$ cat src/rtl/uart_rx.sv
// UART receiver: oversampled start/data/parity/stop recovery with 3-point
// majority sampling, delivering each good byte with a one-cycle valid pulse.
module uart_rx #(
    parameter int DATA_WIDTH = 8
) (
    input  logic                  CLK,
    input  logic                  RST,
    input  logic                  RX_IN,
    input  logic [5:0]            Prescale,
    input  logic                  PAR_EN,
    input  logic                  PAR_TYP,
    output logic [DATA_WIDTH-1:0] P_DATA,
    output logic                  data_valid,
    output logic                  par_err,
    output logic                  stp_err
);

    localparam int BIT_CNT_W = $clog2(DATA_WIDTH);

    typedef enum logic [2:0] {
        IDLE,
        START,
        DATA,
        PARITY,
        STOP
    } state_t;

    state_t                r_state;
    logic                  r_sync1;
    logic                  r_sync2;
    logic [5:0]            r_prescale;
    logic                  r_par_en;
    logic                  r_par_typ;
    logic [5:0]            r_edge_cnt;
    logic [BIT_CNT_W-1:0]  r_bit_cnt;
    logic [2:0]            r_samp;
    logic [DATA_WIDTH-1:0] r_shift;
    logic                  r_par_fail;

    logic                  w_rx_s;
    logic [5:0]            w_half;
    logic                  w_last;
    logic                  w_maj;

    assign w_rx_s = r_sync2;
    assign w_half = r_prescale >> 1;
    assign w_last = (r_edge_cnt == r_prescale - 6'd1);
    assign w_maj  = (r_samp[0] & r_samp[1]) | (r_samp[1] & r_samp[2]) | (r_samp[0] & r_samp[2]);

    // Two-flop synchronizer; resets to the idle-high line level.
    always_ff @(posedge CLK) begin
        if (!RST) begin
            r_sync1 <= 1'b1;
            r_sync2 <= 1'b1;
        end else begin
            // NOTE: non-blocking so r_sync2 takes r_sync1's value from before this edge.
            r_sync1 <= RX_IN;
            r_sync2 <= r_sync1;
        end
    end

    always_ff @(posedge CLK) begin
        if (!RST) begin
            r_state    <= IDLE;
            r_prescale <= 6'd0;
            r_par_en   <= 1'b0;
            r_par_typ  <= 1'b0;
            r_edge_cnt <= 6'd0;
            r_bit_cnt  <= '0;
            r_samp     <= 3'b111;
            r_shift    <= '0;
            r_par_fail <= 1'b0;
            P_DATA     <= '0;
            data_valid <= 1'b0;
            par_err    <= 1'b0;
            stp_err    <= 1'b0;
        end else begin
            data_valid <= 1'b0;

            if (r_state != IDLE) begin
                r_edge_cnt <= w_last ? 6'd0 : r_edge_cnt + 6'd1;
                if (r_edge_cnt == w_half - 6'd1) r_samp[0] <= w_rx_s;
                if (r_edge_cnt == w_half)        r_samp[1] <= w_rx_s;
                if (r_edge_cnt == w_half + 6'd1) r_samp[2] <= w_rx_s;
            end

            case (r_state)
                IDLE: begin
                    r_edge_cnt <= 6'd0;
                    r_bit_cnt  <= '0;
                    if (!w_rx_s) begin
                        r_state    <= START;
                        r_prescale <= Prescale;
                        r_par_en   <= PAR_EN;
                        r_par_typ  <= PAR_TYP;
                        r_par_fail <= 1'b0;
                        par_err    <= 1'b0;
                        stp_err    <= 1'b0;
                    end
                end
                START: begin
                    // A start bit that votes high was a glitch.
                    if (w_last) r_state <= w_maj ? IDLE : DATA;
                end
                DATA: begin
                    if (w_last) begin
                        r_shift   <= {w_maj, r_shift[DATA_WIDTH-1:1]};
                        r_bit_cnt <= r_bit_cnt + 1'b1;
                        if (r_bit_cnt == BIT_CNT_W'(DATA_WIDTH - 1)) begin
                            r_bit_cnt <= '0;
                            r_state   <= r_par_en ? PARITY : STOP;
                        end
                    end
                end
                PARITY: begin
                    if (w_last) begin
                        if (w_maj != ((^r_shift) ^ r_par_typ)) r_par_fail <= 1'b1;
                        r_state <= STOP;
                    end
                end
                STOP: begin
                    if (w_last) begin
                        if (w_maj && !r_par_fail) begin
                            data_valid <= 1'b1;
                            P_DATA     <= r_shift;
                        end else begin
                            par_err <= r_par_fail;
                            stp_err <= ~w_maj;
                        end
                        r_state <= IDLE;
                    end
                end
                default: r_state <= IDLE;
            endcase
        end
    end

endmodule

$ cat config.mk
export PLATFORM = asap7
export DESIGN_NAME = uart_rx
export DESIGN_NICKNAME = d
export VERILOG_FILES = /design/src/rtl/uart_rx.sv
export SDC_FILE = /design/constraint.sdc
export NUM_CORES = 1
export LEC_CHECK = 0
export BUFFER_PORTS_ARGS = -buffer_cell BUFx3_ASAP7_75t_R
export CAP_MARGIN = 20
export CORE_AREA = 1 1 9.7 9.9
export CORNER = TC
export DETAILED_ROUTE_END_ITERATION = 7
export DIE_AREA = 0 0 10.7 10.9
export GPL_ROUTABILITY_DRIVEN = 0
export PLACE_DENSITY = 0.81
export SLEW_MARGIN = 20
export SYNTH_ARGS = -nofsm -noshare
export SYNTH_HDL_FRONTEND = slang
export SYNTH_SLANG_ARGS = --single-unit
$ cat constraint.sdc
# times in ps, capacitances in fF
create_clock -name CLK -period 450 [get_ports CLK]
set_clock_uncertainty 10 [all_clocks]
set_input_delay 45 -clock CLK [delete_from_list [all_inputs] [get_ports CLK]]
set_output_delay 45 -clock CLK [all_outputs]
set_load 1 [all_outputs]
; ---- Word-level counts from Yosys, hierarchy flattened
; Index checks and enable logic that the tools add are counted.
; W data, S select, Z words.
[totals]
regBits = 45
word_cells = 93
in_bits = 11
[classes]
muxes = 24
eq_ne = 18
n_addsub = 5
n_bitwise = 9
reduce_logical = 20
[ops]
columns = cell, count
row1 = $mux W3, 9
row2 = $eq A6 B6 Y1, 3
row3 = $ne A2 B2 Y1 const B, 8
row4 = $pmux W3 S5, 1
row5 = $reduce_and A2 Y1, 6
row6 = $mux W1, 8
row7 = $reduce_and A4 Y1, 2
row8 = $reduce_xor A8 Y1, 1
row9 = $add A5 B1 Y6 const B, 1
row10 = $add A6 B1 Y6 const B, 1
row11 = $eq A3 B2 Y1 const B, 2
row12 = $eq A3 B3 Y1 const B, 2
row13 = $eq A6 B5 Y1, 1
row14 = $mux W6, 1
row15 = $pmux W1 S2, 3
row16 = $pmux W3 S2, 1
row17 = $reduce_and A3 Y1, 2
row18 = $reduce_and A6 Y1, 1
row19 = $reduce_bool A2 Y1, 3
row20 = $sub A5 B1 Y6 const B, 1
row21 = $sub A6 B1 Y6 const B, 1
row22 = $add A3 B1 Y3 const B, 1
row23 = $and A1 B1 Y1, 3
row24 = $eq A3 B1 Y1 const B, 1
row25 = other kinds (10), 13

; ---- Longest topological paths before layout
; Gate-level depths: netlist of the first run.
[depth]
word_depth = 7
ltp_mapped = 9
ltp_nobuf = 6

; ---- Worst setup path after synthesis of the first run
; No wires, ideal clock.
[synth_path]
path_type = flip-flop to flip-flop
from = reg r_prescale[3]
to = reg P_DATA[0]
t_required_ps = 433.2
t_arrival_ps = 282.9
stages_incl_launch_ff = 10
path_slack_ps = 150.4
period_less_slack_ps = 299.6
path_cell_list = DFFHQNx1 -> BUFx6f -> AND5x2 -> XNOR2x1 -> AND3x4 -> AND3x1 -> BUFx6f -> BUFx12f -> NAND2x1 -> OA211x2
[synth_between]
elab_chain_cells = 3
[synth_rtl]
columns = item, line
row1 = from (decl), 31  ; logic [5:0] r_prescale;
row2 = from (signal assigned), 93  ; r_prescale <= Prescale;
row3 = $sub A6 B1 Y6, 47  ; assign w_last = (r_edge_cnt == r_prescale - 6'd1);
row4 = $eq A6 B6 Y1, 47
row5 = $reduce_and A3 Y1 (no source line), -
row6 = to (signal assigned), 125  ; P_DATA <= r_shift;
row7 = to (decl), 12  ; output logic [DATA_WIDTH-1:0] P_DATA,
; No other way between the ends.
; A chain may end at the register's enable or synchronous reset.

; ---- Worst setup path after layout of the first run
[layout_path]
from = reg r_prescale[3]
to = reg r_shift[6]
[layout_between]
elab_chain_cells = 3
[layout_rtl]
columns = item, line
row1 = $sub A6 B1 Y6, 47
row2 = $eq A6 B6 Y1, 47
row3 = $reduce_and A2 Y1 (no source line), -
row4 = to (signal assigned), 107  ; r_shift <= {w_maj, r_shift[DATA_WIDTH-1:1]};
row5 = to (decl), 37  ; logic [DATA_WIDTH-1:0] r_shift;
; No other way between the ends.

==> results.sh, run 1 <==
export IMPL_outcome="complete, no violations"
export IMPL_gr_total_overflow=0
export IMPL_leakagePower_nw=41.3
export IMPL_fin_cells=383
export IMPL_p_sw_share_pct=25.8
export IMPL_worst_pin_slew_ps=144
export IMPL_fmax_mhz=2680
export IMPL_pwr_share_seq_pct=53.2
export IMPL_clock_sinks=45
export IMPL_drt_iter0_drc=44
export IMPL_ys_seq_elements=45
export IMPL_syn_to_final_growth_pct=10.9
export IMPL_routed_wl_um=602
export IMPL_syn_num_nets=305
export IMPL_worstPathArrival_ps=426
export IMPL_startpoint_type="flip-flop"
export IMPL_placementRows=32
export IMPL_worstHoldPathType="primary input to flip-flop"
export IMPL_crit_fanout=12
export IMPL_worstSkewPairLatency_ps=60
export IMPL_core_area_sq_um=74.6
export IMPL_die_y_um=10.9
export IMPL_drive_above_1_share_pct=40.4
export IMPL_diodes=0
export IMPL_power_mw=0.230
export IMPL_peakVddDrop_uv=2100
export IMPL_cts_buffers=5
export IMPL_cts_root_buf="BUFx2"
export IMPL_layout_setup_ws_ps=76.8
export IMPL_grt_use_total_pct=6.62
export IMPL_synthCells=294
export IMPL_clk_pin_slew_worst_paths_ps=47
export IMPL_port_buffers=21
export IMPL_finalCritPeriodShare_pct=82.9
export IMPL_clock_power_share_pct=35.2
export IMPL_tns_ps=0
export IMPL_finalHoldViolCount=0
export IMPL_critical_path_class="flip-flop to flip-flop"
export IMPL_wl_per_cell_um=1.57
export IMPL_seq_area_frac_synth_pct=34.7
export IMPL_synth_area_sq_um=37.8
export IMPL_placed_cells=366
export IMPL_dp_hpwl_um=441
export IMPL_synthDistinctLibCells=32
export IMPL_htree_levels=2
export IMPL_yosys_warnings=1
export IMPL_ant_nets=0
export IMPL_start_util_pct=50.7
export IMPL_pin_count=22
export IMPL_maxCapViolCount=0
export IMPL_end_kind="flip-flop"
export IMPL_rsz0062_at_grt="false"
export IMPL_die_w_um=10.7
export IMPL_setup_viol=0
export IMPL_cts_resized_gates=0
export IMPL_firstDrtPassIters=4
export IMPL_switching_power_mw=0.0592
export IMPL_final_area_sq_um=41.9
export IMPL_fin_crit_ps=373
export IMPL_grt_pass1_vias=2330
export IMPL_drcViolationCount=0
export IMPL_num_nets_final=329
export IMPL_die_area_sq_um=117
export IMPL_fillers=380
export IMPL_relSlewSlack_pct=55.1
export IMPL_cts_tree="done"
export IMPL_postSynthAreaPerCell_sq_um=0.129
export IMPL_dp_slack_ps=81.1
export IMPL_combinationalPowerShare_pct=11.6
export IMPL_place_area_sq_um=40.1
export IMPL_vias_per_cell=6.53
export IMPL_p_int_mw=0.170
export IMPL_grt_max_degree=42
export IMPL_p_per_area_nw_per_um2=5470
export IMPL_worstPathRequired_ps=502
export IMPL_slew_viol_final=0
export IMPL_via_count=2500
export IMPL_clockBufferDepth=2
export IMPL_grt_pass1_wl_um=1020
==> worst max-delay path: stages (launching register included) <==
cell      delay (ps)
DFFHQNx1          97
AND5x2            53
XNOR2x1           24
AND3x4            33
AND3x1            66
BUFx3             45
NAND2x1           11
OA211x2           35
==> placed cells by master (no fill, tap or decap), types with 2 or more instances in the layout <==
master    instances
OR2x2             6
AND2x2           11
OA21x2           10
AND4x1            4
NAND2x1          35
OAI21x1           6
NOR3x1            2
AO32x1            3
AOI21x1           4
DFFHQNx1         45
BUFx3            25
XOR2x2            6
OR3x1             9
BUFx2            14
AND5x1            4
OA211x2          31
XNOR2x2          18
AO21x1           13
INVx1            40
NOR2x1            4
AND3x1           18
==> per-stage QoR <==
step	util, %	hold WS, ps
detailed placement	53.7	37.1
finish	56.2	8.88
CTS	56.1	0.0418
floorplan	-	35.7
global placement	53.7	36.6
global route	56.2	6.40
==> sequential cells by signal, summed over array words and instances, names as in the netlist, 3 cells and up <==
register    flops
P_DATA          8
r_state         3
r_bit_cnt       3
r_prescale      6
r_shift         8
r_edge_cnt      6
r_samp          3
==> final timing paths <==
| path | startpoint | to | slack (ps) | cells past startpoint |
|---|---|---|---|---|
| setup / recovery | r_prescale[3]$_SDFFE_PN0P_ | r_shift[6]$_SDFFE_PN0P_ | 77 | 7 |
| hold / removal | RX_IN | r_sync1$_SDFF_PN1_ | 9 | 3 |
| setup reg to reg | r_prescale[3]$_SDFFE_PN0P_ | r_shift[6]$_SDFFE_PN0P_ | 77 | 7 |
| hold reg to reg | r_sync1$_SDFF_PN1_ | r_sync2$_SDFF_PN1_ | 35 | 1 |
==> layer usage <==
layer / routed length, um / vias up / GRT usage [%]
M7: 0 / - / 0
M6: 0 / 0 / 0
M5: 16 / 0 / 1.88
M4: 44 / 17 / 1.84
M3: 302 / 96 / 13.5
M2: 238 / 1350 / 14.9
M1: - / 1037 / -
==> synthesized netlist by cell type <==
library cell  number  share of area [%]
XNOR2x1            1               0.46
DFFHQNx1          45                 35
AOI21x1            4                1.2
NAND2x1           35                8.1
NOR2x1             4               0.93
BUFx12f            1               0.69
BUFx2              8                1.5
AOI211x1           1               0.46
OA21x2            10                2.7
OA31x2             1               0.58
INVx1             40                4.6
AND5x1             4                1.2
AO32x1             3               0.93
OAI21x1            6                1.9
AND3x4             1               0.54
BUFx3              2               0.46
OR2x2              6                1.4
OA211x2           31                9.6
OR3x1              9                2.1
XNOR2x2           18                7.6
AND3x1            18                4.2
NOR3x1             2               0.85
BUFx6f             3                1.2
AO21x1            13                3.0
AND4x1             4                1.1
AND5x2             1               0.77
AO31x2             1               0.62
BUFx4f             3               0.93
XOR2x2             6                2.5
AO22x1             1               0.35
AND4x2             1               0.31
AND2x2            11                2.5
==> kinds of logic after synthesis <==
kind of cell	after synthesis	synth area share (%)
AOI/OAI and AO/OA	71	21.3
and+or+nand+nor	96	24.0
DFF	45	34.7
buffers and inverters	57	9.41
xor gates and xnor gates	25	10.6
==> final cells by class <==
class | count | area, sq um | area share, %
multi-input cells | 192 | 21.1 | 50.4
repair buffers | 34 | 2.84 | 6.78
flip-flops and latches | 45 | 13.1 | 31.3
inverters | 40 | 1.75 | 4.17
well taps | 64 | 1.87 | 4.45
clock buffers | 6 | 0.802 | 1.91
clock inverters | 2 | 0.423 | 1.01
==> timing repair <==
action                                 CTS  global route
endpoints found under the hold margin    8             1
setup buffers                            0             0
hold buffers                             8             1
==> power groups by stage <==
stage                     Clock (mW)  Combinational, mW  Sequential (mW)
after global placement             0             0.0250            0.128
after floorplan                    0             0.0240            0.126
after CTS                     0.0812             0.0265            0.122
final                         0.0808             0.0266            0.122
after global routing          0.0851             0.0278            0.122
after detailed placement           0             0.0252            0.128
Power figures use the tool's default switching activity.
==> run 2: changes to the inputs <==
Clock period 450 ps to 345 ps, I/O delays scaled along.
==> run 2 against run 1 <==
Power grew 40%. Critical path type unchanged. Die area unchanged. Largest power group unchanged. Final cell count grew 1.6%. Sequential share of layout area is 0.50 points lower. Register-to-register slack got worse by 69 ps. Via count increased by 0.72%. Flip-flop and latch count stayed put.
==> results.sh, run 2 (same netlist as run 1, synthesis figures left out) <==
export IMPL_placed_cells=371
export IMPL_gr_total_overflow=0
export IMPL_pin_count=22
export IMPL_rr_endpoint="r_shift[2]$_SDFFE_PN0P_"
export IMPL_cts_buffers=5
export IMPL_diodes=0
export IMPL_finalCritPeriodShare_pct=97.8
export IMPL_ant_nets=0
export IMPL_vias_per_cell=6.47
export IMPL_die_w_um=10.7
export IMPL_cp_startpoint="r_prescale[1]$_SDFFE_PN0P_"
export IMPL_wl_per_cell_um=1.52
export IMPL_rrSetupSlack_ps=8
export IMPL_slew_viol_final=0
export IMPL_clk_pin_slew_worst_paths_ps=41
export IMPL_drt_iter0_drc=96
export IMPL_startpoint_type="flip-flop"
export IMPL_peakVddDrop_uv=3480
export IMPL_end_kind="flip-flop"
export IMPL_outcome="complete, no violations"
export IMPL_fillers=384
export IMPL_worst_pin_slew_ps=91.4
export IMPL_grt_max_degree=42
export IMPL_grt_pass1_vias=2411
export IMPL_tns_ps=0
export IMPL_dp_hpwl_um=448
export IMPL_cpMaxStageDelayCell="DFFHQNx1"
export IMPL_crit_path_end="r_shift[2]$_SDFFE_PN0P_"
export IMPL_leakagePower_nw=43.3
export IMPL_final_cell_mix="44 x DFFHQNx1, 40 x INVx1, 35 x NAND2x1"
export IMPL_core_area_sq_um=74.6
export IMPL_dr_wl_m4_um=47
export IMPL_route_m3_wl_um=289
export IMPL_top_regs="P_DATA (8), r_shift (8)"
export IMPL_fin_cells=389
export IMPL_max_stage_delay_ps=91
export IMPL_relSlewSlack_pct=71.4
export IMPL_cts_root_buf="BUFx2"
export IMPL_port_buffers=21
export IMPL_finalHoldViolCount=0
export IMPL_die_y_um=10.9
export IMPL_firstDrtPassIters=4
export IMPL_final_common_cell="DFFHQNx1"
export IMPL_p_per_area_nw_per_um2=7520
export IMPL_rsz0062_at_grt="false"
export IMPL_htree_levels=2
export IMPL_die_area_sq_um=117
export IMPL_placementRows=32
export IMPL_maxCapViolCount=0
export IMPL_clockBufferDepth=2
export IMPL_start_util_pct=50.7
export IMPL_wl_m2_um=239
export IMPL_worstHoldPathType="primary input to flip-flop"
export IMPL_grt_use_total_pct=6.63
export IMPL_holdWs_ps=5.89
export IMPL_num_nets_final=335
export IMPL_syn_to_final_growth_pct=12.8
export IMPL_worstSkewPairLatency_ps=56
export IMPL_critical_path_class="flip-flop to flip-flop"
export IMPL_cts_tree="done"
export IMPL_via_count=2518
export IMPL_r2r_start="r_prescale[1]$_SDFFE_PN0P_"
export IMPL_cp_cell_sequence="AND4x2 > XNOR2x2 > AND3x4 > AND3x1 > BUFx6f > NAND2x1 > OA211x2"
export IMPL_fmax_mhz=2960
export IMPL_power_mw=0.321
export IMPL_setup_viol=0
export IMPL_crit_fanout=16
export IMPL_fin_crit_ps=337
export IMPL_rr_worst_depth=7
export IMPL_cts_setup_buffers=0
export IMPL_routed_wl_um=593
export IMPL_grt_pass1_wl_um=1030
export IMPL_drcViolationCount=0
export IMPL_clock_sinks=45
export IMPL_worstPathArrival_ps=373
export IMPL_worstPathRequired_ps=381
export IMPL_drive_above_1_share_pct=41.8
## run 2: worst max-delay path, delay by kind of cell (launching register included)
family / cells / cell delay (ps)
AND/OR/NAND/NOR: 4 / 123
flip-flops: 1 / 91
XOR/XNOR: 1 / 36
buffers and inverters: 1 / 34
AO/OA/AOI/OAI: 1 / 28
## run 2: worst min path at each step
stage,cells past startpoint,slack [ps],startpoint,endpoint
after floorplan,1,35,RX_IN,r_sync1$_SDFF_PN1_
after global placement,1,37,r_sync1$_SDFF_PN1_,r_sync2$_SDFF_PN1_
after detailed placement,1,37,r_sync1$_SDFF_PN1_,r_sync2$_SDFF_PN1_
after CTS,2,5,RST,r_sync2$_SDFF_PN1_
after global routing,3,4,Prescale[0],r_prescale[0]$_SDFFE_PN0P_
final,2,6,RST,r_sync2$_SDFF_PN1_
## run 2: report_power, final
| part | leakage [nW] | internal, mW | switching (mW) |
|---|---|---|---|
| combinational | 31.6 | 0.0196 | 0.0162 |
| sequential | 9.91 | 0.155 | 0.00359 |
| clock | 1.84 | 0.0749 | 0.0511 |
| total | 43.3 | 0.250 | 0.0709 |
## run 2: area by class of cell
cell class | count | area, sq um | share of cell area (%)
multi-input combinational | 192 | 21.1 | 49.5
timing repair buffer | 40 | 3.47 | 8.13
tap | 64 | 1.87 | 4.37
sequential | 45 | 13.1 | 30.8
inverter | 40 | 1.75 | 4.10
clock buffer | 8 | 1.31 | 3.07
## run 2: per-stage QoR
stage,utilization (%),instance area [sq um],setup WS (ps)
final,57.2,42.7,7.70
after floorplan,-,37.8,45.4
after global routing,57.2,42.7,0.374
after global placement,54.4,40.6,17.5
after detailed placement,54.4,40.6,13.5
after CTS,57.1,42.7,9.80
## run 2: layer usage
| layer | global-route usage [%] | vias up | part of all wire, % |
|---|---|---|---|
| M6 | 0 | 0 | 0 |
| M5 | 2.12 | 0 | 2.9 |
| M1 | - | 1049 | - |
| M3 | 13.0 | 105 | 49 |
| M7 | 0 | - | 0 |
| M2 | 15.4 | 1347 | 40 |
| M4 | 1.77 | 17 | 7.9 |
## run 2: timing repair
item,in CTS,in global routing
resized for setup,0,1
hold endpoints to repair,9,0
endpoints found under the setup margin,0,1
hold buffers,10,0
==> run 3: changes to the inputs <==
Settings changed: ABC_AREA set to 1, CORE_AREA 1 1 9.7 9.9 to 1 1 10 10.2, DIE_AREA 0 0 10.7 10.9 to 0 0 11 11.2.
==> run 3 against run 2 <==
Critical path depth increased by 4. Flip-flop and latch count stayed put. Non-clock buffer count is 14 higher. Critical path type unchanged. Critical endpoint is now r_bit_cnt[0]$_SDFFE_PN0P_.
==> results.sh, run 3 <==
export IMPL_cts_buffers=5
export IMPL_layout_setup_ws_ps=5.82
export IMPL_die_w_um=11
export IMPL_htree_levels=2
export IMPL_maxCapViolCount=0
export IMPL_synthCells=315
export IMPL_cp_common_cell="NAND2x2"
export IMPL_gr_total_overflow=0
export IMPL_start_util_pct=50.9
export IMPL_syn_to_final_growth_pct=16.1
export IMPL_grt_pass1_wl_um=1060
export IMPL_crit_buf_inv=1
export IMPL_placed_cells=405
export IMPL_crit_fanout=18
export IMPL_pin_count=22
export IMPL_fin_crit_ps=339
export IMPL_wl_m2_um=279
export IMPL_core_area_sq_um=79.9
export IMPL_leakagePower_nw=46.2
export IMPL_vias_per_cell=6.22
export IMPL_synth_area_sq_um=40.7
export IMPL_placementRows=33
export IMPL_slew_viol_final=0
export IMPL_worst_pin_slew_ps=155
export IMPL_via_count=2681
export IMPL_fmax_mhz=2950
export IMPL_seq_area_frac_synth_pct=32.3
export IMPL_clock_sinks=45
export IMPL_outcome="complete, no violations"
export IMPL_clockBufferDepth=2
export IMPL_critPathTopFamily="simple AND/OR/NAND/NOR gates"
export IMPL_die_area_sq_um=123
export IMPL_ys_seq_elements=45
export IMPL_routed_wl_um=657
export IMPL_final_cell_mix="49 x INVx1, 44 x DFFHQNx1, 40 x BUFx3"
export IMPL_rsz0062_at_grt="true"
export IMPL_p_per_area_nw_per_um2=7620
export IMPL_drt_iter0_drc=28
export IMPL_dp_hpwl_um=483
export IMPL_yosys_warnings=1
export IMPL_wl_per_cell_um=1.52
export IMPL_final_common_cell="INVx1"
export IMPL_yosys_top_cells_area="DFFHQNx1 32%, AOI21x1 8.9%, XOR2x2 8.7%, NAND2x1 6.7%, INVx1 5.3%"
export IMPL_worstSkewPairLatency_ps=59
export IMPL_drive_above_1_share_pct=39.2
export IMPL_diodes=0
export IMPL_tns_ps=0
export IMPL_fillers=373
export IMPL_port_buffers=21
export IMPL_async_reset_ff_share_pct=0
export IMPL_setup_viol=0
export IMPL_firstDrtPassIters=3
export IMPL_critical_path_class="flip-flop to flip-flop"
export IMPL_finalCritPeriodShare_pct=98.3
export IMPL_synth_top_area_share_pct=32.3
export IMPL_cpMaxStageDelayCell="DFFHQNx2"
export IMPL_peakVddDrop_uv=2430
export IMPL_cts_root_buf="BUFx2"
export IMPL_relSlewSlack_pct=51.4
export IMPL_fin_cells=431
export IMPL_worstPathRequired_ps=381
export IMPL_ant_nets=0
export IMPL_postSynthAreaPerCell_sq_um=0.129
export IMPL_route_m3_wl_um=317
export IMPL_dp_slack_ps=3.88
export IMPL_top_regs="P_DATA (8), r_shift (8)"
export IMPL_clk_pin_slew_worst_paths_ps=48
export IMPL_worstHoldPathType="primary input to flip-flop"
export IMPL_drcViolationCount=0
export IMPL_yosysTopAreaCell="DFFHQNx1"
export IMPL_startpoint_type="flip-flop"
export IMPL_syn_num_nets=326
export IMPL_worstPathArrival_ps=375
export IMPL_dr_wl_m4_um=48
export IMPL_grt_use_total_pct=6.53
export IMPL_max_stage_delay_ps=88
export IMPL_die_y_um=11.2
export IMPL_utilization_pct=59.1
export IMPL_finalHoldViolCount=0
export IMPL_cts_tree="done"
export IMPL_holdWs_ps=4.65
export IMPL_synthDistinctLibCells=35
export IMPL_synth_top_flop_cell="DFFHQNx1"
export IMPL_end_kind="flip-flop"
export IMPL_grt_pass1_vias=2404
export IMPL_num_nets_final=375
export IMPL_netlist_top_cells_count="49 x INVx1, 45 x DFFHQNx1, 31 x AOI21x1, 31 x NAND2x1, 22 x XOR2x2"
export IMPL_synth_most_common_cell="INVx1"
export IMPL_grt_max_degree=27
export IMPL_cp_cell_sequence="NAND2x2 > NOR2x2 > NAND2x2 > OAI21x1 > NAND2x1 > NAND2x1 > NOR2x2 > NAND2x2 > BUFx12f > AO21x1 > AOI21x1"
export IMPL_maxUsedRoutingLayer="M5"
==> run 3: changes by cell type after synthesis, moves of 10 or more <==
cell     delta
AND3x1     -10
AOI21x1    +27
NAND3x1    +11
NOR2x1     +12
OA211x2    -22
XOR2x2     +16
==> run 3: path summary, 6_finish.rpt <==
kind / startpoint / cells past startpoint / slack, ps / end
worst max register to register: r_prescale[2]$_SDFFE_PN0P_ / 11 / 6 / r_bit_cnt[0]$_SDFFE_PN0P_
worst min register to register: r_sync1$_SDFF_PN1_ / 1 / 30 / r_sync2$_SDFF_PN1_
worst max-delay path: r_prescale[2]$_SDFFE_PN0P_ / 11 / 6 / r_bit_cnt[0]$_SDFFE_PN0P_
worst min-delay path: PAR_TYP / 3 / 5 / r_par_typ$_SDFFE_PN0P_
==> run 3: power breakdown <==
part           switching [mW]  total, mW  internal, mW
clock                  0.0583      0.106        0.0478
combinational          0.0484     0.0893        0.0409
sequential            0.00535      0.164         0.159
total                   0.112      0.360         0.248
==> run 3: cell type report <==
cell class	instances	area (sq um)	share of cell area [%]
inverters	51	2.27	4.82
clock inverters	2	0.233	0.494
repair buffers	54	4.78	10.1
clock buffers	6	0.802	1.70
multi-input cells	207	24.0	50.9
well taps	66	1.92	4.08
flip-flops and latches	45	13.1	27.8
==> run 3: through the flow <==
step / total power [mW] / cell area, sq um
after detailed placement: 0.256 / 44.4
after floorplan: 0.246 / 40.7
after global routing: 0.369 / 47.2
after global placement: 0.254 / 44.4
final: 0.360 / 47.2
after CTS: 0.358 / 46.4
==> run 3: logic make-up (layout without fill, tap and decap cells) <==
logic type / count (synthesis) / in the layout / share of synthesized area, %
DFF: 45 / 45 / 32.3
and+or+nand+nor: 90 / 91 / 23.1
buffers and inverters: 64 / 113 / 9.29
adders and majority gates: 1 / 1 / 0.323
xor gates and xnor gates: 32 / 32 / 12.7
AOI/OAI and AO/OA: 83 / 83 / 22.3
==> run 3: worst min-delay path: stages <==
cell and delay (ps):
BUFx2 15, BUFx3 16, OA211x2 29
==> run 3: timing repair <==
item,in CTS,in global routing
cloned,0,1
setup buffers,0,5
pin swaps,0,5
endpoints found under the setup margin,6,18
endpoints found under the hold margin,14,0
gates resized for setup,1,3
hold buffers,12,0
==> run 3: per-layer routing <==
layer | track usage (%) | up-vias
M2 | 15.3 | 1452
M5 | 1.55 | 0
M3 | 13.0 | 107
M6 | 0 | 0
M1 | - | 1108
M4 | 1.88 | 14
M7 | 0 | -
